File: src/rtl/bus_pkg.sv
// rtl/bus_pkg.sv - shared types and limits for the system-bus fabric
package bus_pkg;
    localparam int MAX_SLAVES = 8;

    typedef enum logic [1:0] {IDLE, ACCESS, DONE} bus_state_t;
    typedef logic [3:0] waitcnt_t;
endpackage

File: src/rtl/bus_fabric_if.sv
// rtl/bus_fabric_if.sv - CPU-side handshake and slave-side select/data bundle
interface bus_fabric_if #(
    parameter int NUM_SLAVES = 4,
    parameter int ADDR_W     = 16,
    parameter int DATA_W     = 8
);
    logic                         cpu_valid;
    logic [ADDR_W-1:0]            cpu_addr;
    logic                         cpu_rw;
    logic [DATA_W-1:0]            cpu_wdata;
    logic [DATA_W-1:0]            cpu_rdata;
    logic                         cpu_ready;
    logic                         bus_err;
    logic [NUM_SLAVES-1:0]        slv_cs;
    logic                         slv_we;
    logic [ADDR_W-1:0]            slv_addr;
    logic [DATA_W-1:0]            slv_wdata;
    logic [NUM_SLAVES*DATA_W-1:0] slv_rdata;

    modport master (
        output cpu_valid, cpu_addr, cpu_rw, cpu_wdata, slv_rdata,
        input  cpu_rdata, cpu_ready, bus_err, slv_cs, slv_we, slv_addr, slv_wdata
    );

    modport slave (
        input  cpu_valid, cpu_addr, cpu_rw, cpu_wdata, slv_rdata,
        output cpu_rdata, cpu_ready, bus_err, slv_cs, slv_we, slv_addr, slv_wdata
    );
endinterface

File: src/rtl/bus_fabric_wait_counter.sv
// rtl/bus_fabric_wait_counter.sv - loadable down-counter used for slave wait states
module wait_counter
    import bus_pkg::*;
(
    input  logic     clk,
    input  logic     reset_n,
    input  logic     load,
    input  logic     en,
    input  waitcnt_t load_val,
    output waitcnt_t value,
    output logic     zero
);
    always_ff @(posedge clk or negedge reset_n) begin
        if (!reset_n) begin
            value <= '0;
        end else if (load) begin
            value <= load_val;
        end else if (en) begin
            value <= value - waitcnt_t'(1);
        end
    end

    assign zero = (value == '0);
endmodule

File: src/rtl/bus_fabric.sv
// rtl/bus_fabric.sv - address-decoding bus fabric with wait states and open-bus reads
// Optional write protection of RO_MASK slaves is enabled by BUS_WRITE_PROTECT_EN.
module bus_fabric
    import bus_pkg::*;
#(
    parameter int                           NUM_SLAVES = 4,
    parameter int                           ADDR_W     = 16,
    parameter int                           DATA_W     = 8,
    parameter logic [NUM_SLAVES*ADDR_W-1:0] BASE       = {16'h0000, 16'h8000, 16'h0800, 16'h0000},
    parameter logic [NUM_SLAVES*ADDR_W-1:0] SIZE       = {16'h0000, 16'h8000, 16'h0010, 16'h0800},
    parameter logic [NUM_SLAVES*4-1:0]      WAIT       = {4'd0, 4'd0, 4'd0, 4'd2},
    parameter logic [DATA_W-1:0]            OPEN_BUS   = 8'hFF,
    parameter logic [NUM_SLAVES-1:0]        RO_MASK    = 4'b0100
) (
    input  logic         clk,
    input  logic         reset_n,
    bus_fabric_if.slave  bus
);
    if (NUM_SLAVES < 1 || NUM_SLAVES > MAX_SLAVES) begin : g_bad_num_slaves
        $error("bus_fabric: NUM_SLAVES out of range");
    end

`ifdef BUS_WRITE_PROTECT_EN
    localparam bit WP_EN = 1'b1;
`else
    localparam bit WP_EN = 1'b0;
`endif
    localparam logic [NUM_SLAVES-1:0] WP_MASK = RO_MASK & {NUM_SLAVES{WP_EN}};

    bus_state_t            state_q, state_d;
    logic [NUM_SLAVES-1:0] hit_vec, sel_d, sel_q;
    logic [ADDR_W:0]       a_ext, b_ext, s_ext;
    logic [ADDR_W-1:0]     base_d, addr_q;
    logic [DATA_W-1:0]     wdata_q, rdata_q, rd_sel;
    waitcnt_t              wait_d, cnt_value;
    logic                  cnt_zero, rw_q, fault_q;
    logic                  accepting, accept, blocked, map_ok;

    // Compare in ADDR_W+1 bits so windows reaching the top of memory never wrap.
    always_comb begin
        hit_vec = '0;
        a_ext   = {1'b0, bus.cpu_addr};
        b_ext   = '0;
        s_ext   = '0;
        for (int i = 0; i < NUM_SLAVES; i++) begin
            b_ext      = {1'b0, BASE[i*ADDR_W +: ADDR_W]};
            s_ext      = {1'b0, SIZE[i*ADDR_W +: ADDR_W]};
            hit_vec[i] = (s_ext != '0) && (a_ext >= b_ext) && ((a_ext - b_ext) < s_ext);
        end
        // Isolate the lowest set bit: lowest index wins on overlap.
        sel_d  = hit_vec & ((~hit_vec) + NUM_SLAVES'(1));
        wait_d = '0;
        base_d = '0;
        for (int i = 0; i < NUM_SLAVES; i++) begin
            if (sel_d[i]) begin
                wait_d = WAIT[i*4 +: 4];
                base_d = BASE[i*ADDR_W +: ADDR_W];
            end
        end
    end

    assign blocked   = bus.cpu_rw && |(sel_d & WP_MASK);
    assign map_ok    = |sel_d && !blocked;
    assign accepting = (state_q == IDLE) || (state_q == DONE);
    assign accept    = accepting && bus.cpu_valid;

    wait_counter u_wait_counter (
        .clk      (clk),
        .reset_n  (reset_n),
        .load     (accept && map_ok),
        .en       ((state_q == ACCESS) && (cnt_value != '0)),
        .load_val (wait_d),
        .value    (cnt_value),
        .zero     (cnt_zero)
    );

    always_comb begin
        rd_sel = OPEN_BUS;
        for (int i = 0; i < NUM_SLAVES; i++) begin
            if (sel_q[i]) rd_sel = bus.slv_rdata[i*DATA_W +: DATA_W];
        end
    end

    always_ff @(posedge clk or negedge reset_n) begin
        if (!reset_n) begin
            state_q <= IDLE;
        end else begin
            state_q <= state_d;
        end
    end

    always_comb begin
        state_d = state_q;
        if (accept) begin
            state_d = map_ok ? ACCESS : DONE;
        end else begin
            case (state_q)
                ACCESS:  if (cnt_zero) state_d = DONE;
                DONE:    state_d = IDLE;
                default: state_d = state_q;
            endcase
        end
    end

    always_ff @(posedge clk or negedge reset_n) begin
        if (!reset_n) begin
            sel_q   <= '0;
            rw_q    <= 1'b0;
            fault_q <= 1'b0;
            addr_q  <= '0;
            wdata_q <= '0;
            rdata_q <= OPEN_BUS;
        end else if (accept) begin
            sel_q   <= map_ok ? sel_d : '0;
            rw_q    <= bus.cpu_rw;
            fault_q <= !map_ok;
            addr_q  <= bus.cpu_addr - base_d;
            wdata_q <= bus.cpu_wdata;
            if (!map_ok && !bus.cpu_rw) rdata_q <= OPEN_BUS;
        end else if ((state_q == ACCESS) && cnt_zero && !rw_q) begin
            rdata_q <= rd_sel;
        end
    end

    always_comb begin
        bus.slv_cs    = '0;
        bus.slv_we    = 1'b0;
        bus.cpu_ready = 1'b0;
        bus.bus_err   = 1'b0;
        case (state_q)
            ACCESS: begin
                bus.slv_cs = sel_q;
                bus.slv_we = rw_q;
            end
            DONE: begin
                bus.cpu_ready = 1'b1;
                bus.bus_err   = fault_q;
            end
            default: ;
        endcase
    end

    assign bus.cpu_rdata = rdata_q;
    assign bus.slv_addr  = addr_q;
    assign bus.slv_wdata = wdata_q;
endmodule

File: src/flat_wrapper.sv
// flat-port wrapper written by rule: the top's interface ports become plain ports
module bus_fabric_flat import bus_pkg::*;
#(
    parameter int                           NUM_SLAVES = 4,
    parameter int                           ADDR_W     = 16,
    parameter int                           DATA_W     = 8,
    parameter logic [NUM_SLAVES*ADDR_W-1:0] BASE       = {16'h0000, 16'h8000, 16'h0800, 16'h0000},
    parameter logic [NUM_SLAVES*ADDR_W-1:0] SIZE       = {16'h0000, 16'h8000, 16'h0010, 16'h0800},
    parameter logic [NUM_SLAVES*4-1:0]      WAIT       = {4'd0, 4'd0, 4'd0, 4'd2},
    parameter logic [DATA_W-1:0]            OPEN_BUS   = 8'hFF,
    parameter logic [NUM_SLAVES-1:0]        RO_MASK    = 4'b0100
)
  (clk, reset_n, bus_cpu_valid, bus_cpu_addr, bus_cpu_rw, bus_cpu_wdata, bus_slv_rdata, bus_cpu_rdata, bus_cpu_ready, bus_bus_err, bus_slv_cs, bus_slv_we, bus_slv_addr, bus_slv_wdata);
  bus_fabric_if #(.NUM_SLAVES(NUM_SLAVES), .ADDR_W(ADDR_W), .DATA_W(DATA_W)) bus_i ();
  input  logic clk;
  input  logic reset_n;
  input wire logic [$bits(bus_i.cpu_valid)-1:0] bus_cpu_valid;
  input wire logic [$bits(bus_i.cpu_addr)-1:0] bus_cpu_addr;
  input wire logic [$bits(bus_i.cpu_rw)-1:0] bus_cpu_rw;
  input wire logic [$bits(bus_i.cpu_wdata)-1:0] bus_cpu_wdata;
  input wire logic [$bits(bus_i.slv_rdata)-1:0] bus_slv_rdata;
  output wire logic [$bits(bus_i.cpu_rdata)-1:0] bus_cpu_rdata;
  output wire logic [$bits(bus_i.cpu_ready)-1:0] bus_cpu_ready;
  output wire logic [$bits(bus_i.bus_err)-1:0] bus_bus_err;
  output wire logic [$bits(bus_i.slv_cs)-1:0] bus_slv_cs;
  output wire logic [$bits(bus_i.slv_we)-1:0] bus_slv_we;
  output wire logic [$bits(bus_i.slv_addr)-1:0] bus_slv_addr;
  output wire logic [$bits(bus_i.slv_wdata)-1:0] bus_slv_wdata;
  assign bus_i.cpu_valid = bus_cpu_valid;
  assign bus_i.cpu_addr = bus_cpu_addr;
  assign bus_i.cpu_rw = bus_cpu_rw;
  assign bus_i.cpu_wdata = bus_cpu_wdata;
  assign bus_i.slv_rdata = bus_slv_rdata;
  assign bus_cpu_rdata = bus_i.cpu_rdata;
  assign bus_cpu_ready = bus_i.cpu_ready;
  assign bus_bus_err = bus_i.bus_err;
  assign bus_slv_cs = bus_i.slv_cs;
  assign bus_slv_we = bus_i.slv_we;
  assign bus_slv_addr = bus_i.slv_addr;
  assign bus_slv_wdata = bus_i.slv_wdata;
  bus_fabric #(.NUM_SLAVES(NUM_SLAVES), .ADDR_W(ADDR_W), .DATA_W(DATA_W), .BASE(BASE), .SIZE(SIZE), .WAIT(WAIT), .OPEN_BUS(OPEN_BUS), .RO_MASK(RO_MASK)) u_core (.clk(clk), .reset_n(reset_n), .bus(bus_i));
endmodule
File: config.mk
export PLATFORM = asap7
export DESIGN_NAME = bus_fabric_flat
export DESIGN_NICKNAME = d
export VERILOG_FILES = /design/src/rtl/bus_pkg.sv /design/src/rtl/bus_fabric_if.sv /design/src/rtl/bus_fabric_wait_counter.sv /design/src/rtl/bus_fabric.sv /design/src/flat_wrapper.sv
export SDC_FILE = /design/constraint.sdc
export NUM_CORES = 1
export LEC_CHECK = 0
export BUFFER_PORTS_ARGS = -buffer_cell BUFx4_ASAP7_75t_R
export CAP_MARGIN = 10
export CORE_ASPECT_RATIO = 0.8
export CORE_MARGIN = 2
export CORE_UTILIZATION = 40
export CORNER = TC
export DETAILED_ROUTE_END_ITERATION = 8
export HOLD_SLACK_MARGIN = 3.0
export PLACE_DENSITY_LB_ADDON = 0.12
export REMOVE_ABC_BUFFERS = 1
export SLEW_MARGIN = 10
export SYNTH_ARGS = -nofsm -noshare
export SYNTH_HDL_FRONTEND = slang
export SYNTH_SLANG_ARGS = --single-unit
File: constraint.sdc
# times in ps, capacitances in fF
create_clock -name clk -period 740 [get_ports clk]
set_input_delay 74 -clock clk [delete_from_list [all_inputs] [get_ports clk]]
set_output_delay 74 -clock clk [all_outputs]
set_load 10 [all_outputs]
File: asap7_excerpts/config.mk
# Excerpt of asap7/config.mk
# A value set with ?= is a default, which the design's own settings replace.
export DONT_USE_CELLS          = *x1p*_ASAP7* *xp*_ASAP7*
export DONT_USE_CELLS          += SDF* ICG*
export MIN_ROUTING_LAYER       ?= M2
export MIN_CLK_ROUTING_LAYER   ?= M4
export MAX_ROUTING_LAYER       ?= M7
File: asap7_excerpts/tech.lef
# Excerpt of asap7/lef/asap7_tech_1x_201209.lef
LAYER M2
  TYPE ROUTING ;
  DIRECTION HORIZONTAL ;
  WIDTH 0.018 ;
  PITCH 0.045 0.036 ;
END M2
LAYER M3
  TYPE ROUTING ;
  DIRECTION VERTICAL ;
  PITCH 0.036 ;
  WIDTH 0.018 ;
END M3
LAYER M4
  TYPE ROUTING ;
  DIRECTION HORIZONTAL ;
  PITCH 0.048 ;
  WIDTH 0.024 ;
END M4
LAYER M5
  TYPE ROUTING ;
  DIRECTION VERTICAL ;
  PITCH 0.048 ;
  WIDTH 0.024 ;
END M5
LAYER M6
  TYPE ROUTING ;
  DIRECTION HORIZONTAL ;
  PITCH 0.064 ;
  WIDTH 0.032 ;
END M6
LAYER M7
  TYPE ROUTING ;
  DIRECTION VERTICAL ;
  PITCH 0.064 ;
  WIDTH 0.032 ;
  TYPE ROUTING ;
  DIRECTION VERTICAL ;
END M7
# Excerpt of asap7/lef/asap7sc7p5t_28_R_1x_220121a.lef
SITE asap7sc7p5t
  CLASS CORE ;
  SIZE 0.054 BY 0.270 ;
END asap7sc7p5t
File: asap7_excerpts/setRC.tcl
# Excerpt of asap7/setRC.tcl
# Resistance in kohm and capacitance in fF, per um of wire. Final timing uses extracted values instead.
set_layer_rc -layer M2 -resistance 4.62311E-02 -capacitance 1.84542E-01
set_layer_rc -layer M3 -resistance 3.63251E-02 -capacitance 1.53955E-01
set_layer_rc -layer M4 -resistance 2.03083E-02 -capacitance 1.89434E-01
set_layer_rc -layer M5 -resistance 1.93005E-02 -capacitance 1.71593E-01
set_layer_rc -layer M6 -resistance 1.18619E-02 -capacitance 1.76146E-01
set_layer_rc -layer M7 -resistance 1.25311E-02 -capacitance 1.47030E-01
set_wire_rc -signal -resistance 3.23151E-02 -capacitance 1.73323E-01
set_wire_rc -clock -resistance 5.13971E-02 -capacitance 1.44549E-01
File: asap7_excerpts/cells.lib
/* An excerpt, not the whole library; the values are those that the flow read. Cells: for some kinds
   of gate, the type with the most total area after synthesis of the first run. Some cells of the
   worst setup path after layout of the first run are included. Delay tables are given for some arcs
   of that path, cut to the rows and columns near its slews and loads. Further tables are examples,
   with their first few index points only. Units and nominal conditions, the same in each file, are
   given once. Everything else is left out. */
/* asap7/lib/NLDM/asap7sc7p5t_AO_RVT_TT_nldm_211120.lib.gz */
library (asap7sc7p5t_AO_RVT_TT_nldm_211120) {
  delay_model : table_lookup;
  capacitive_load_unit (1,ff);
  leakage_power_unit : "1pW";
  time_unit : "1ps";
  voltage_unit : "1V";
  nom_temperature : 25;
  nom_voltage : 0.7;
  operating_conditions (PVT_0P7V_25C) {
    process : 1;
    temperature : 25;
    voltage : 0.7;
  }
  cell (AO21x1_ASAP7_75t_R) {
    area : 0.08748;
    leakage_power () {
      value : 121.333;
    }
    pin (Y) {
      direction : output;
      function : "(A1 * A2) + (B)";
    }
    pin (A1) {
      direction : input;
      capacitance : 0.556025;
      rise_capacitance : 0.556025;
      fall_capacitance : 0.547479;
    }
    pin (A2) {
      direction : input;
      capacitance : 0.57002;
      rise_capacitance : 0.57002;
      fall_capacitance : 0.56961;
    }
    pin (B) {
      direction : input;
      capacitance : 0.570737;
      rise_capacitance : 0.56451;
      fall_capacitance : 0.570737;
    }
  }
}
/* asap7/lib/NLDM/asap7sc7p5t_INVBUF_RVT_TT_nldm_220122.lib.gz */
library (asap7sc7p5t_INVBUF_RVT_TT_nldm_211120) {
  lu_table_template (delay_template_7x7_x1) {
    variable_1 : input_net_transition;
    variable_2 : total_output_net_capacitance;
  }
  cell (BUFx3_ASAP7_75t_R) {
    area : 0.08748;
    pin (Y) {
      direction : output;
      function : "A";
      timing () {
        related_pin : "A";
        timing_sense : positive_unate;
        timing_type : combinational;
        cell_rise (delay_template_7x7_x1) {
          index_1 ("20, 40, 80");
          index_2 ("11.52, 23.04");
          values ( \
            "34.7612, 50.1283", \
            "40.228, 55.5787", \
            "47.4627, 62.842" \
          );
        }
      }
    }
    pin (A) {
      direction : input;
      capacitance : 0.62959;
      rise_capacitance : 0.62959;
      fall_capacitance : 0.629566;
    }
  }
}
/* asap7/lib/NLDM/asap7sc7p5t_SEQ_RVT_TT_nldm_220123.lib */
library (asap7sc7p5t_SEQ_RVT_TT_nldm_220123) {
  lu_table_template (delay_template_7x7) {
    variable_1 : input_net_transition;
    variable_2 : total_output_net_capacitance;
  }
  power_lut_template (passive_power_template_7x1) {
    variable_1 : input_transition_time;
  }
  cell (DFFASRHQNx1_ASAP7_75t_R) {
    area : 0.37908;
    leakage_power () {
      value : 288.555;
    }
    pin (QN) {
      direction : output;
      function : "IQN";
      timing () {
        related_pin : "CLK";
        timing_sense : non_unate;
        timing_type : rising_edge;
        cell_rise (delay_template_7x7) {
          index_1 ("40, 80, 160");
          index_2 ("0.72, 1.44, 2.88, 5.76");
          values ( \
            "61.9452, 67.1315, 75.668, 89.7751", \
            "69.8395, 75.034, 83.5705, 97.6775", \
            "80.5917, 85.7686, 94.3048, 108.414" \
          );
        }
      }
    }
    pin (CLK) {
      direction : input;
      capacitance : 0.462899;
      rise_capacitance : 0.462899;
      fall_capacitance : 0.461096;
      internal_power () {
        when : "(!D * !RESETN * !SETN * !QN)";
        rise_power (passive_power_template_7x1) {
          index_1 ("5, 10, 20");
          values ( \
            "0.267014, 0.264108, 0.259228" \
          );
        }
      }
    }
    pin (D) {
      direction : input;
      capacitance : 0.561679;
      rise_capacitance : 0.561679;
      fall_capacitance : 0.558755;
    }
    pin (RESETN) {
      direction : input;
      capacitance : 0.73979;
      rise_capacitance : 0.73979;
      fall_capacitance : 0.737324;
    }
    pin (SETN) {
      direction : input;
      capacitance : 1.07945;
      rise_capacitance : 1.07724;
      fall_capacitance : 1.07945;
    }
    ff (IQN,IQNN) {
      clear : "!SETN";
      clocked_on : "CLK";
      next_state : "!D";
      preset : "!RESETN";
    }
  }
}
/* asap7/lib/NLDM/asap7sc7p5t_SIMPLE_RVT_TT_nldm_211120.lib.gz */
library (asap7sc7p5t_SIMPLE_RVT_TT_nldm_211120) {
  lu_table_template (delay_template_7x7_x1) {
    variable_1 : input_net_transition;
    variable_2 : total_output_net_capacitance;
  }
  power_lut_template (power_template_7x7_x1) {
    variable_1 : input_transition_time;
    variable_2 : total_output_net_capacitance;
  }
  cell (AND3x1_ASAP7_75t_R) {
    area : 0.08748;
    leakage_power () {
      value : 100.76;
    }
    pin (Y) {
      direction : output;
      function : "(A * B * C)";
      internal_power () {
        related_pin : "C";
        rise_power (power_template_7x7_x1) {
          index_1 ("5, 10, 20");
          index_2 ("0.72, 1.44, 2.88");
          values ( \
            "0.0961498, 0.100344, 0.104852", \
            "0.092988, 0.09699, 0.101525", \
            "0.0883267, 0.0919577, 0.0942104" \
          );
        }
      }
    }
    pin (A) {
      direction : input;
      capacitance : 0.589755;
      rise_capacitance : 0.589102;
      fall_capacitance : 0.589755;
    }
    pin (B) {
      direction : input;
      capacitance : 0.553015;
      rise_capacitance : 0.553015;
      fall_capacitance : 0.541101;
    }
    pin (C) {
      direction : input;
      capacitance : 0.55229;
      rise_capacitance : 0.55229;
      fall_capacitance : 0.539277;
    }
  }
  cell (NAND2x1_ASAP7_75t_R) {
    area : 0.08748;
    pin (Y) {
      direction : output;
      function : "(!A) + (!B)";
      timing () {
        related_pin : "B";
        timing_sense : negative_unate;
        timing_type : combinational;
        cell_rise (delay_template_7x7_x1) {
          index_1 ("10, 20, 40");
          index_2 ("2.88, 5.76");
          values ( \
            "19.0423, 30.5922", \
            "22.6515, 34.1504", \
            "29.8862, 41.8162" \
          );
        }
      }
    }
    pin (A) {
      direction : input;
      capacitance : 0.990183;
      rise_capacitance : 0.990183;
      fall_capacitance : 0.953971;
    }
    pin (B) {
      direction : input;
      capacitance : 0.990331;
      rise_capacitance : 0.988843;
      fall_capacitance : 0.990331;
    }
  }
  cell (NOR2x1_ASAP7_75t_R) {
    area : 0.08748;
    pin (Y) {
      direction : output;
      function : "(!A * !B)";
      timing () {
        related_pin : "B";
        timing_sense : negative_unate;
        timing_type : combinational;
        cell_fall (delay_template_7x7_x1) {
          index_1 ("40, 80, 160");
          index_2 ("0.72, 1.44, 2.88");
          values ( \
            "15.2783, 19.5744, 26.2043", \
            "20.1884, 25.9605, 35.1044", \
            "26.9752, 34.8514, 47.2917" \
          );
        }
      }
    }
    pin (A) {
      direction : input;
      capacitance : 1.00136;
      rise_capacitance : 0.963743;
      fall_capacitance : 1.00136;
    }
    pin (B) {
      direction : input;
      capacitance : 1.01718;
      rise_capacitance : 1.01718;
      fall_capacitance : 1.01471;
    }
  }
}
* Word-level counts from Yosys, hierarchy flattened *
Index checks and enable logic that the tools add are counted.

operators by class
  eq/ne operators = 4
  add/subtract/negate cells = 5
  reduce and logical (&&, ||, !) cells = 21
  multiplexer cells = 25
  bitwise gates (word level) = 2
  $lt $le $gt $ge = 5

operators by type and width
  operator                  number
  $mux W8                   7
  $mux W16                  2
  $mux W4                   7
  $lt A17 B16 Y1 const B    1
  $lt A17 B5 Y1 const B     1
  $sub A16 B12 Y17 const B  1
  $sub A16 B16 Y17 const B  1
  $ge A16 B12 Y1 const B    1
  $ge A16 B16 Y1 const B    1
  $lt A16 B12 Y1 const B    1
  $sub A16 B16 Y16          1
  $mux W12                  1
  $logic_and A1 B1 Y1       8
  $mux W2                   4
  $add A4 B1 Y4 const B     1
  $and A3 B4 Y4             1
  $logic_not A4 Y1          1
  $not A3 Y4                1
  $pmux W2 S2               1
  $reduce_and A2 Y1         2
  $reduce_bool A2 Y1        2
  $reduce_bool A4 Y1        1
  $reduce_or A4 Y1          1
  $sub A4 B1 Y4 const B     1
  other kinds (9)           13

storage, ports and cells
  output and inout bits = 39
  register bits after elaboration = 44

* Longest topological paths before layout *
Gate-level depths: netlist of the first run.

  depth after elaboration = 11
  mapped depth = 6
  mapped depth without buffers = 5

* By module *
Synthesis of the first run repeated with hierarchy kept, for this count alone.

unflattened totals
  cell total of the unflattened synthesis = 246
  area, all modules = 33.111 um^2

by module, submodules not included
  module        times used  cells each  seq. area each (um^2)  area an instance (um^2)
  bus_fabric    1           220         14.405                 29.350
  wait_counter  1           26          1.516                  3.762

* Least setup slack after synthesis of the first run *
Ideal clock, no wire load.

  kind = input to register
  from = in bus_cpu_addr[14]
  to = reg u_core.u_wait_counter.value[1]
  stages on the path = 5
  setup slack = 469.7 ps
  data arrival time = 261.6 ps
  buffers on the path = 0
  setup time = 8.7 ps
  cell sequence = OR3x1 OR4x1 OR4x1 AO21x2 AO32x1

between the ends
  word-level cells in the longest chain between the ends = 10
  elaborated cells between the ends (all ways) = 20
  those cells by class = add/sub (3); order compare (5); mux (5); bitwise (2); reduce/logical (5)

RTL lines
  what                    RTL line                       text
  start: declaration      flat_wrapper.sv:18             input wire logic [$bits(bus_i.cpu_addr)-1:0] bus_cpu_addr;
  $sub A16 B12 Y17        bus_fabric.sv:48               hit_vec[i] = (s_ext != '0) && (a_ext >= b_ext) && ((a_ext - b_ext) < s_ext);
  $lt A17 B5 Y1           bus_fabric.sv:48
  $logic_and A1 B1 Y1     bus_fabric.sv:48
  $not A3 Y4              bus_fabric.sv:51               sel_d = hit_vec & ((~hit_vec) + NUM_SLAVES'(1));
  $add A4 B1 Y4           bus_fabric.sv:51
  $and A3 B4 Y4 (*)       bus_fabric.sv:51
  $mux W4 (3 in series)   bus_fabric.sv:55               if (sel_d[i]) begin
  $mux W4                 bus_fabric_wait_counter.sv:16  end else if (load) begin
  end signal: assignment  bus_fabric_wait_counter.sv:17  value <= load_val;
  end signal: assignment  bus_fabric_wait_counter.sv:19  value <= value - waitcnt_t'(1);
  end: declaration        bus_fabric_wait_counter.sv:10  output waitcnt_t value,

Mark *: on every way between the ends. The rest lies on a longest branch, timed or not.
A chain may end at the register's enable or synchronous reset.

* Worst setup path after layout of the first run *
  from = reg u_core.state_q[0]
  to = out bus_slv_cs[1]

between the ends
  word-level cells in the longest chain between the ends = 2

RTL lines
  what                      RTL line            text
  start: declaration        bus_fabric.sv:30    bus_state_t state_q, state_d;
  start signal: assignment  bus_fabric.sv:88    state_q <= state_d;
  $eq A2 B1 Y1              bus_fabric.sv:130   case (state_q)
  $mux W4                   bus_fabric.sv:130
  end: declaration          flat_wrapper.sv:25  output wire logic [$bits(bus_i.slv_cs)-1:0] bus_slv_cs;

Every way passes these cells.

* Use of the excerpt's cells after synthesis of the first run *
instances and area
  cell type         number  area (um^2)
  DFFASRHQNx1       42      15.921
  AND3x1            28      2.449
  AO21x1            27      2.362
  NOR2x1            16      1.400
  NAND2x1           3       0.262
  BUFx3             1       0.087
  other types (17)  125     9.827
  all cells         242     32.309

* Worst setup path after layout of the first run, arc by arc *
Extracted parasitics: loads include the wires, and delays are computed at the effective capacitance, not at the whole load.

start of the path
  kind = register to output
  clock arrival at the launching flip-flop = 56.2 ps

arcs
  cell type    arc        edges         wire delay to the input (ps)  input slew (ps)  load (fF)  arc delay (ps)
  DFFASRHQNx1  CLK -> QN  rise -> rise  0.0                           41.1             1.83       69.6
  BUFx3        A -> Y     rise -> rise  0.2                           30.2             21.03      48.8
  INVx2        A -> Y     rise -> fall  1.0                           69.9             2.98       21.7
  NAND2x1      B -> Y     fall -> rise  0.2                           25.2             4.74       31.5
  NOR2x1       B -> Y     rise -> fall  1.1                           53.2             0.59       16.0
  BUFx4        A -> Y     fall -> fall  0.0                           34.5             10.31      44.3

at the end point
  data arrival time = 292.3 ps
  required time = 666.0 ps
  setup slack = 373.7 ps

==> results.md, run 1 <==
- Root Buffer: BUFx2
- Post-CTS Setup Bufs: 0
- Worst Skew: 5.158 ps
- GRT overflow: 0
- Vias in the first global route: 2461
- Number of routed nets with antenna violations: 0
- Max VDD drop: 2876 µV
- Residual DRC count: 0
- Fin Setup TNS: 0 ps
- Avg WL per Cell: 1.920 µm
- Vias post-DR: 2595
- Crit. End Element: output pin
- WS Path Type: reg2out
- Detailed-placement wirelength estimate: 625.1 µm
- # resized after CTS: 0
- I/O Buffers: 88
- WL final: 812 µm
- Average cell area after synthesis: 0.1335 µm²
- Area of the multi-input gates: 12.96 µm²
- M4 Usage GRT: 2.531%
- Post-synth top area share: 49.28%
- Die H: 12.04 µm
- Clock-pin transition on the worst setup and hold timing paths: 44 ps
- Post-Syn Instances: 242
- Share of layout cells above drive strength 1: 35.07%
- Area growth syn-to-layout: 37.68%
- Pins Over Slew Limit: 0
- Busiest layer in global routing: M2
- Netlist cell types: 23
- Lkg Pwr: 32.92 nW
- Fin. Hold Viols: 0
- Area leader, netlist: DFFASRHQNx1
- Top cells by area, synth: DFFASRHQNx1 (49%), AND3x1 (7.6%), AO21x1 (7.3%), INVx1 (6.5%), OA211x2 (6.1%)
- Initial core utilization: 41.30%
- Placer Congestion: 0.5301
- Register area share after synthesis: 49.28%
- Io pins: 99
- Normalized max-slew margin: 28.32%
- Biggest fanout along the worst timing path: 27
- Status: finished clean
- Clock buffer count from CTS: 5
- Bufs and invs on worst path: 3
- Fillers: 461
- Slowest CP cell: DFFASRHQNx1
- CTS sink count: 42
- Die footprint: 169.1 µm²
- FP Rows: 29
- Layout net count: 424
- First-pass GRT wire length: 1279 µm
- Overall Global Routing Usage: 5.850%
- CTS tree: done
- Worst skew pair latency: 56 ps
- Seq. cell area: 15.92 µm²
- Inserted Diodes: 0
- Vias per cell: 6.135
- Post-Layout Cell Count: 423
- HP Class: in2async
- Cell Chain, Critical Path: BUFx3 > INVx2 > NAND2x1 > NOR2x1 > BUFx4
- Iter 0 DRT Violations: 108
- Top delay family on crit path: buffers and inverters
- CP max stage delay: 70 ps
- M2 GRT Util: 12.34%
- Setup violators final: 0
- GR Layer Usage M3: 10.04%
- Placed insts: 415
- CP Data Required Time: 666 ps
- Worst-Margin Slew: 229.4 ps
- Flops & latches, synth: 42
- Largest net degree at the start of global routing: 43
- Max clock buf depth: 2
- Crit path DAT: 292 ps
- Fin crit share: 49.50%
- Die Wd: 14.05 µm
- F_max: 2.730 GHz
- Synthesized cell area: 32.31 µm²
- MaxCap Viol Count: 0
- Final min period: 366.3 ps
- RSZ-0062 raised after global routing: false
- Hold-fix buffers, CTS: 0
- Power Dens Cells: 9573 nW/µm²
- Htree depth: 2
- Drt first pass iters: 4
- Startpoint Class: register
- Overall power: 425.8 µW
- Core region area: 78.22 µm²
- Yosys warnings: 1
[power by group]
| group | internal (mW) | switching (mW) | total, mW | leakage, nW |
|---|---|---|---|---|
| clock network | 0.0141 | 0.0240 | 0.0381 | 0.878 |
| logic | 0.0952 | 0.165 | 0.260 | 24.7 |
| registers | 0.104 | 0.0233 | 0.127 | 7.32 |
| total | 0.213 | 0.213 | 0.426 | 32.9 |
[sequential cells by signal (all words and copies together), names as in the netlist]
name / flops
u_core.bus.cpu_rdata: 8
u_core.bus.slv_addr: 15
u_core.bus.slv_wdata: 8
u_core.fault_q: 1
u_core.rw_q: 1
u_core.sel_q: 3
u_core.state_q: 2
u_core.u_wait_counter.value: 4
[cell type report]
| cell class | instances | area share (%) |
|---|---|---|
| Multi-Input combinational cell | 133 | 29.14 |
| Timing Repair Buffer | 89 | 20.39 |
| Tap cell | 58 | 3.802 |
| Clock inverter | 2 | 0.4261 |
| Sequential cell | 42 | 35.79 |
| Inverter | 49 | 4.851 |
| Clock buffer | 6 | 1.278 |
| Tie cell | 44 | 4.326 |
[worst paths after layout]
kind	from	depth (start not counted)	end	slack [ps]
min in group clk	bus_cpu_rw	2	u_core.rw_q$_DFFE_PN0P_	40
min	reset_n	1	u_core.bus.slv_wdata[3]$_DFFE_PN0P_	25
max	u_core.state_q[0]$_DFFE_PN0P_	5	bus_slv_cs[1]	374
max reg2reg	u_core.state_q[0]$_DFFE_PN0P_	6	u_core.bus.cpu_rdata[1]$_DFFE_PN1P_	409
max in group asynchronous	reset_n	1	u_core.bus.cpu_rdata[3]$_DFFE_PN1P_	648
min reg2reg	u_core.bus.cpu_rdata[4]$_DFFE_PN1P_	1	u_core.bus.cpu_rdata[4]$_DFFE_PN1P_	55
[stage by stage]
step	area [µm²]	hold slack, ps	util (%)	setup slack, ps
5_1_grt	44.48	25.66	56.87	358.1
4_1_cts	44.48	28.14	56.87	371.3
3_5_place_dp	43.73	58.36	55.90	396.2
3_3_place_gp	43.73	57.47	55.90	397.9
2_1_floorplan	32.97	47.33	-	392.4
6_report	44.48	25.50	56.87	373.7
[logic make-up (layout without fill, tap and decap cells)]
logic type             Yosys count  in the layout  share of synthesized area, %
buffers and inverters           65            146                         10.33
and+or+nand+nor                 61             61                         16.83
DFF                             42             42                         49.28
other                            2             44                        0.2708
AOI/OAI and AO/OA               72             72                         23.29
[cells in the final DEF, fill, tap and decap left out, types with 2 or more instances in the layout]
cell type / count
BUFx4: 88
INVx1: 48
DFFASRHQNx1: 42
TIEHIx1: 42
AND3x1: 28
AO21x1: 27
OA211x2: 17
NOR2x1: 16
AOI21x1: 11
OAI21x1: 10
AND2x2: 5
OA21x2: 5
BUFx2: 5
NAND2x1: 3
OR4x1: 3
OR3x1: 2
AND4x1: 2
TIELOx1: 2
[cells in the mapped netlist, drive strengths merged]
cell and instances:
OAI21 10, OA211 17, DFFASRHQN 42, OR3 2, OR4 3, INV 49
OR2 1, AND2 5, AOI21 11, BUF 16, AO32 1, NOR2 16
TIELO 1, NAND2 3, OA21 5, AND4 3, TIEHI 1, AND3 28
AO21 28
[layer usage]
metal	up-vias	wire [µm]
M1	991	-
M2	1373	295
M3	164	345
M4	65	72
M5	2	98
M6	0	0
M7	-	0
Note: power is estimated with default switching activity, not from simulation.
==> run 2, diff against run 1 <==
--- a/config.mk
+++ b/config.mk
@@ -5,6 +5,7 @@
 export SDC_FILE = /design/constraint.sdc
 export NUM_CORES = 1
 export LEC_CHECK = 0
+export ABC_AREA = 1
 export BUFFER_PORTS_ARGS = -buffer_cell BUFx4_ASAP7_75t_R
 export CAP_MARGIN = 10
 export CORE_ASPECT_RATIO = 0.8
==> constraint.sdc (replaced) <==
# times in ps, capacitances in fF
create_clock -name clk -period 345 [get_ports clk]
set_input_delay 34.5 -clock clk [delete_from_list [all_inputs] [get_ports clk]]
set_output_delay 34.5 -clock clk [all_outputs]
set_load 10 [all_outputs]
==> run 2 against run 1 <==
Net effect: first-iteration DRC count is 49% lower; critical endpoint is now u_core.bus.cpu_rdata[2]$_DFFE_PN1P_; clock power up 130%; sequential share of layout area shrank 2.2 points; utilization down 0.22 points; non-clock buffer count increased by 4; setup slack lost 320 ps; final cell count is 8.7% higher; design area rose by 6.4%; die area rose by 4.5%; largest power group unchanged.
==> results.md, run 2 <==
- Vias in the first global route: 2570 (was 2461)
- Register area share after synthesis: 46.27% (was 49.28%)
- Clock-pin transition on the worst setup and hold timing paths: 38 ps (was 44 ps)
- F_max: 3.376 GHz
- Vias per cell: 5.837 (was 6.135)
- Fin. Hold Viols: 0 (unchanged)
- Overall Global Routing Usage: 5.679% (was 5.850%)
- Post-Layout Cell Count: 460 (was 423)
- Area leader, netlist: DFFASRHQNx1 (unchanged)
- Fin crit share: 85.86%
- Status: finished clean (unchanged)
- Post-synth top cells: INVx1 (50), AO21x1 (45), DFFASRHQNx1 (42) (was INVx1 (48), DFFASRHQNx1 (42), AND3x1 (28))
- Area growth syn-to-layout: 37.54% (was 37.68%)
- GRT overflow: 0 (unchanged)
- Largest family of logic cells by synthesized area: simple AND/OR/NAND/NOR gates (was compound AO/OA/AOI/OAI gates)
- Initial core utilization: 41.19% (was 41.30%)
- XOR/XNOR Fraction of Synth Area: 0.9322% (was 0%)
- CP Data Required Time: 381 ps (was 666 ps)
- Post-synthesis simple-gate area fraction: 25.25% (was 16.83%)
- Most frequent cell after synthesis: INVx1 (unchanged)
- HP Class: in2async (unchanged)
- Max VDD drop: 7016 µV (was 2876 µV)
- Die footprint: 176.7 µm² (was 169.1 µm²)
- Power Dens Cells: 21280 nW/µm² (was 9573 nW/µm²)
- Setup violators final: 0 (unchanged)
- Die H: 12.30 µm (was 12.04 µm)
- Biggest fanout along the worst timing path: 8 (was 27)
- Worst skew pair latency: 54 ps (was 56 ps)
- WS Path Type: reg2reg (was reg2out)
- Synthesized cell area: 34.41 µm² (was 32.31 µm²)
- Post-CTS Setup Bufs: 0 (unchanged)
- I/O Buffers: 88 (unchanged)
- Average cell area after synthesis: 0.1274 µm² (was 0.1335 µm²)
- Number of routed nets with antenna violations: 0 (unchanged)
- Normalized max-slew margin: 66.11% (was 28.32%)
- Clock buffer count from CTS: 5 (unchanged)
- Iter 0 DRT Violations: 55 (was 108)
- Lkg Pwr: 33.30 nW (was 32.92 nW)
- Final instance area: 47.33 µm² (was 44.48 µm²)
- Netlist cell types: 23 (unchanged)
- Final min period: 296.2 ps
- Top FF cell, synth: DFFASRHQNx1 (unchanged)
- Residual DRC count: 0 (unchanged)
- Detailed-placement wirelength estimate: 645.1 µm (was 625.1 µm)
- Htree depth: 2 (unchanged)
- Vias post-DR: 2685 (was 2595)
- MaxCap Viol Count: 0 (unchanged)
- Yosys warnings: 1 (unchanged)
- Placed insts: 450 (was 415)
- Worst-Margin Slew: 108.4 ps (was 229.4 ps)
- Layout net count: 459 (was 424)
- First-pass GRT wire length: 1307 µm (was 1279 µm)
- FP Rows: 30 (was 29)
- Die Wd: 14.37 µm (was 14.05 µm)
- Root Buffer: BUFx2 (unchanged)
- Largest register FFs: 15 (unchanged)
- Inserted Diodes: 0 (unchanged)
- Min Hold Slack: 4.941 ps (was 25.50 ps)
- Post-synth top area share: 46.27% (was 49.28%)
- Worst Skew: 5.416 ps (was 5.158 ps)
- CTS sink count: 42 (unchanged)
- RSZ-0062 raised after global routing: false (unchanged)
- Crit. End Element: register (was output pin)
- # resized after CTS: 0 (unchanged)
- Io pins: 99 (unchanged)
- Crit path DAT: 332 ps (was 292 ps)
- Adder-cell area share of the yosys netlist: 0% (unchanged)
- Placer Congestion: 0.5527 (was 0.5301)
- Top cells by area, synth: DFFASRHQNx1 (46%), AO21x1 (11%), NAND2x1 (8.1%), AND3x1 (6.9%), INVx1 (6.4%) (was DFFASRHQNx1 (49%), AND3x1 (7.6%), AO21x1 (7.3%), INVx1 (6.5%), OA211x2 (6.1%))
- Pins Over Slew Limit: 0 (unchanged)
- Flops & latches, synth: 42 (unchanged)
- CTS tree: done (unchanged)
- Most common cell after layout, fill and taps aside: BUFx4 (unchanged)
- WL final: 821 µm (was 812 µm)
- Max clock buf depth: 2 (unchanged)
- Commonest non-fill, non-tap cells in the layout: BUFx4 (88), INVx1 (50), AO21x1 (45), DFFASRHQNx1 (42), TIEHIx1 (42) (was BUFx4 (88), INVx1 (48), DFFASRHQNx1 (42), TIEHIx1 (42), AND3x1 (28))
- Core region area: 83.54 µm² (was 78.22 µm²)
- FFs w/ async S/R, synth: 100.0% (unchanged)
- Dpl cell area: 46.29 µm² (was 43.73 µm²)
- Post-Syn Instances: 270 (was 242)
- Share of layout cells above drive strength 1: 30.75% (was 35.07%)
- Largest net degree at the start of global routing: 43 (unchanged)
- Avg WL per Cell: 1.785 µm (was 1.920 µm)
- Compound-gate portion of the synthesized area: 17.80% (was 23.29%)
- Startpoint Class: register (unchanged)
- Fillers: 485 (was 461)
- Drt first pass iters: 4 (unchanged)
run 2: cell count changes after synthesis, moves of 3 or more:
| cell | change |
|---|---|
| AO21x1 | +18 |
| AOI21x1 | -8 |
| OR3x1 | +6 |
| OA211x2 | -17 |
| OAI21x1 | -8 |
| NOR2x1 | +3 |
| NAND2x1 | +29 |
| OA21x2 | +6 |
| OR4x1 | -3 |
run 2: power by group:
group,switching (mW),internal [mW]
registers,0.0318,0.234
clock network,0.0451,0.0438
logic,0.417,0.235
run 2: through the flow:
step	worst slack [ps]	power (mW)	setup TNS (ps)	util (%)
after floorplan	-65.89	0.7588	-663.7	-
after global placement	56.91	0.9260	0	55.41
after detailed placement	52.20	0.9284	0	55.41
after CTS	48.64	1.016	0	56.56
after global routing	36.26	1.042	0	56.65
final	48.78	1.007	0	56.65
run 2: kinds of logic after synthesis:
group                  after synthesis
AO/OA/AOI/OAI                       64
AND/OR/NAND/NOR                     95
buffers and inverters               65
flip-flops                          42
other                                2
XOR/XNOR                             2
run 2: final timing paths:
| path | startpoint | endpoint | slack, ps | cells past startpoint |
|---|---|---|---|---|
| min reg2reg | u_core.u_wait_counter.value[3]$_DFFE_PN0P_ | u_core.u_wait_counter.value[3]$_DFFE_PN0P_ | 59 | 1 |
| max reg2reg | u_core.state_q[0]$_DFFE_PN0P_ | u_core.bus.cpu_rdata[2]$_DFFE_PN1P_ | 49 | 8 |
| max | u_core.state_q[0]$_DFFE_PN0P_ | u_core.bus.cpu_rdata[2]$_DFFE_PN1P_ | 49 | 8 |
| min in group clk | bus_cpu_addr[1] | u_core.bus.slv_addr[1]$_DFFE_PN0P_ | 12 | 3 |
| max in group asynchronous | reset_n | u_core.bus.cpu_rdata[1]$_DFFE_PN1P_ | 273 | 2 |
| min | reset_n | u_core.bus.slv_wdata[2]$_DFFE_PN0P_ | 5 | 2 |
run 2: cell type report:
cell class                 instances  area, µm²  share of cell area [%]
timing repair buffer              93      9.390                   19.84
inverter                          52      2.318                   4.898
tie                               44      1.925                   4.067
tap                               60      1.750                   3.697
clock buffer                       8     0.8894                   1.879
sequential                        42      15.92                   33.64
multi-input combinational        161      15.13                   31.98
run 2: what timing repair did:
item                       4_1_cts  5_1_grt
hold buffers                     1        1
hold endpoints to repair        34        1
setup endpoints to repair        0        0
run 2: routing by layer:
layer / routed length (µm) / GRT usage [%]
M7: 0 / 0
M2: 290 / 11.52
M6: 0 / 0
M5: 102 / 3.835
M3: 362 / 10.33
M4: 67 / 2.420
run 2: worst max-delay path, cell delays in order (launching register included):
cell,delay (ps)
DFFASRHQNx1,77
INVx3,17
NAND2x2,28
NOR2x2,27
NAND2x2,23
NOR2x2,16
AOI21x1,49
NAND2x1,19
NAND2x1,17
==> run 3, diff against run 2 <==
--- a/config.mk
+++ b/config.mk
@@ -5,7 +5,7 @@
 export SDC_FILE = /design/constraint.sdc
 export NUM_CORES = 1
 export LEC_CHECK = 0
-export ABC_AREA = 1
+export ABC_AREA = 0
 export BUFFER_PORTS_ARGS = -buffer_cell BUFx4_ASAP7_75t_R
 export CAP_MARGIN = 10
 export CORE_ASPECT_RATIO = 0.8
==> run 3 against run 2 <==
Net effect: sequential cell count stayed put; first-iteration DRC count did not move; clock skew about the same; maximum frequency decreased by 1.4%; via count decreased by 1.7%; design area fell by 5.3%; clock power down 20%; utilization is 0.65 points higher; sequential share of layout area rose by 1.9 points; global-route usage up 0.052 points; final cell count shrank 7.0%; critical path type is now reg2out.
==> results.md, run 3 (synthesis results as in run 1) <==
- Htree depth: 2 (unchanged)
- Iter 0 DRT Violations: 55 (unchanged)
- Inserted Diodes: 0 (unchanged)
- Fin crit share: 87.08% (was 85.86%)
- Crit path DAT: 266 ps (was 332 ps)
- Commonest non-fill, non-tap cells in the layout: BUFx4 (88), INVx1 (48), DFFASRHQNx1 (42), TIEHIx1 (42), AND3x1 (28) (was BUFx4 (88), INVx1 (50), AO21x1 (45), DFFASRHQNx1 (42), TIEHIx1 (42))
- R2R Path Start: u_core.state_q[0]$_DFFE_PN0P_ (unchanged)
- Drt first pass iters: 2 (was 4)
- Residual DRC count: 0 (unchanged)
- Clock-pin transition on the worst setup and hold timing paths: 39 ps (was 38 ps)
- HP Class: in2async (unchanged)
- Normalized max-slew margin: 60.08% (was 66.11%)
- Overall Global Routing Usage: 5.731% (was 5.679%)
- Clock buffer count from CTS: 5 (unchanged)
- Fin. Hold Viols: 0 (unchanged)
- F_max: 3.329 GHz (was 3.376 GHz)
- Initial core utilization: 41.30% (was 41.19%)
- CTS sink count: 42 (unchanged)
- Vias in the first global route: 2351 (was 2570)
- Io pins: 99 (unchanged)
- Avg WL per Cell: 1.867 µm (was 1.785 µm)
- MaxCap Viol Count: 0 (unchanged)
- Vias per cell: 6.166 (was 5.837)
- Fin Setup TNS: 0 ps (unchanged)
- First-pass GRT wire length: 1242 µm (was 1307 µm)
- Worst-Margin Slew: 127.8 ps (was 108.4 ps)
- Cell Chain, Critical Path: BUFx3 > NOR2x1 > BUFx4 (was INVx3 > NAND2x2 > NOR2x2 > NAND2x2 > NOR2x2 > AOI21x1 > NAND2x1 > NAND2x1)
- I/O Buffers: 88 (unchanged)
- Max VDD drop: 5391 µV (was 7016 µV)
- WS Path Type: reg2out (was reg2reg)
- Most common cell after layout, fill and taps aside: BUFx4 (unchanged)
- Vias post-DR: 2639 (was 2685)
- Lkg Pwr: 33.25 nW (was 33.30 nW)
- GRT overflow: 0 (unchanged)
- Detailed-placement wirelength estimate: 616.4 µm (was 645.1 µm)
- Share of layout cells above drive strength 1: 35.95% (was 30.75%)
- Slowest CP cell: DFFASRHQNx1 (unchanged)
- Core region area: 78.22 µm² (was 83.54 µm²)
- # resized after CTS: 0 (unchanged)
- Startpoint Class: register (unchanged)
- CP startpoint: u_core.sel_q[2]$_DFFE_PN0P_ (was u_core.state_q[0]$_DFFE_PN0P_)
- RSZ-0062 raised after global routing: false (unchanged)
- Biggest fanout along the worst timing path: 16 (was 8)
- Worst Skew: 5.464 ps (was 5.416 ps)
- Power Dens Cells: 20180 nW/µm² (was 21280 nW/µm²)
- Max clock buf depth: 2 (unchanged)
- Die footprint: 169.1 µm² (was 176.7 µm²)
- M3 WL post-DR: 342 µm (was 362 µm)
- CTS tree: done (unchanged)
- Status: finished clean (unchanged)
- Die Wd: 14.05 µm (was 14.37 µm)
- Placer Congestion: 0.5287 (was 0.5527)
- Worst skew pair latency: 54 ps (about the same)
- Crit. End Element: output pin (was register)
- Final Util: 57.30% (was 56.65%)
- Area growth syn-to-layout: 38.72% (was 37.54%)
- DRT M2 WL: 297 µm (was 290 µm)
- Die H: 12.04 µm (was 12.30 µm)
- CP max stage delay: 115 ps (was 77 ps)
- Layout net count: 430 (was 459)
- Pins Over Slew Limit: 0 (unchanged)
- Setup violators final: 0 (unchanged)
- Largest register FFs: 15 (unchanged)
- Final min period: 300.4 ps (was 296.2 ps)
- FP Rows: 29 (was 30)
- Root Buffer: BUFx2 (unchanged)
- WL M4: 70 µm (was 67 µm)
- Largest net degree at the start of global routing: 43 (unchanged)
- Min Hold Slack: 2.299 ps (was 4.941 ps)
- WL final: 799 µm (was 821 µm)
- Number of routed nets with antenna violations: 0 (unchanged)
- CP Data Required Time: 311 ps (was 381 ps)
## run 3: cell types whose count changed in the layout (fill, tap and decap cells not counted), moves of 3 or more
| cell | previous run | this run |
|---|---|---|
| OAI21x1 | 2 | 10 |
| OR3x1 | 8 | 2 |
| AO21x1 | 45 | 27 |
| OA21x2 | 11 | 5 |
| OA211x2 | 0 | 17 |
| NAND2x1 | 32 | 3 |
| AOI21x1 | 3 | 11 |
| NOR2x1 | 19 | 16 |
| OR4x1 | 0 | 3 |
## run 3: worst max-delay path, delay by kind of cell, from the launching register on
| family | cells | cell delay [ps] |
|---|---|---|
| DFF | 1 | 115 |
| and+or+nand+nor | 1 | 12 |
| buffers and inverters | 2 | 80 |
## run 3: repair_timing
| item | CTS | global route |
|---|---|---|
| setup buffers | 0 | 0 |
| endpoints found under the hold margin | 37 | 0 |
| hold buffers | 3 | 0 |
## run 3: stage by stage
stage          instance area [µm²]  worst slack (ps)  total power, mW  cells
6_report                     44.82             44.58           0.9046    428
5_1_grt                      44.82             32.82           0.9394    428
4_1_cts                      44.82             42.99           0.9137    428
3_5_place_dp                 43.99             60.06           0.8440    418
3_3_place_gp                 43.99             62.13           0.8412    418
2_1_floorplan                32.97            -2.628           0.6839    268
## run 3: power by group
part           total (mW)  switching, mW  leakage (nW)  internal (mW)
clock              0.0711         0.0454         0.657         0.0257
sequential          0.259         0.0359          7.32          0.223
combinational       0.574          0.368          25.3          0.207
total               0.905          0.449          33.2          0.456
## run 3: path summary, 6_finish.rpt
check                                                           end  slack (ps)  cells past startpoint
worst max-delay path                                  bus_slv_cs[2]          45                      3
worst min-delay path            u_core.bus.slv_wdata[3]$_DFFE_PN0P_           2                      2
worst max register to register  u_core.bus.slv_addr[11]$_DFFE_PN0P_          56                      5
worst min register to register  u_core.bus.cpu_rdata[7]$_DFFE_PN1P_          55                      1
max in group asynchronous       u_core.bus.cpu_rdata[3]$_DFFE_PN1P_         271                      2
min in group clk                u_core.bus.slv_wdata[1]$_DFFE_PN0P_          11                      3
## run 3: metal layers
layer  share of wire (%)  global-route usage (%)
M2                    37                   12.37
M3                    43                   10.07
M4                   8.8                   2.226
M5                    11                   3.719
M6                     0                       0
M7                     0                       0
## run 3: cell type report
type                            instances  area (µm²)
Fill cell                             444       33.40
Sequential cell                        42       15.92
Multi-Input combinational cell        133       12.96
Timing Repair Buffer                   95       9.550
Inverter                               49       2.158
Tie cell                               44       1.925
Tap cell                               58       1.691
Clock buffer                            6      0.5395
Clock inverter                          1     0.07290
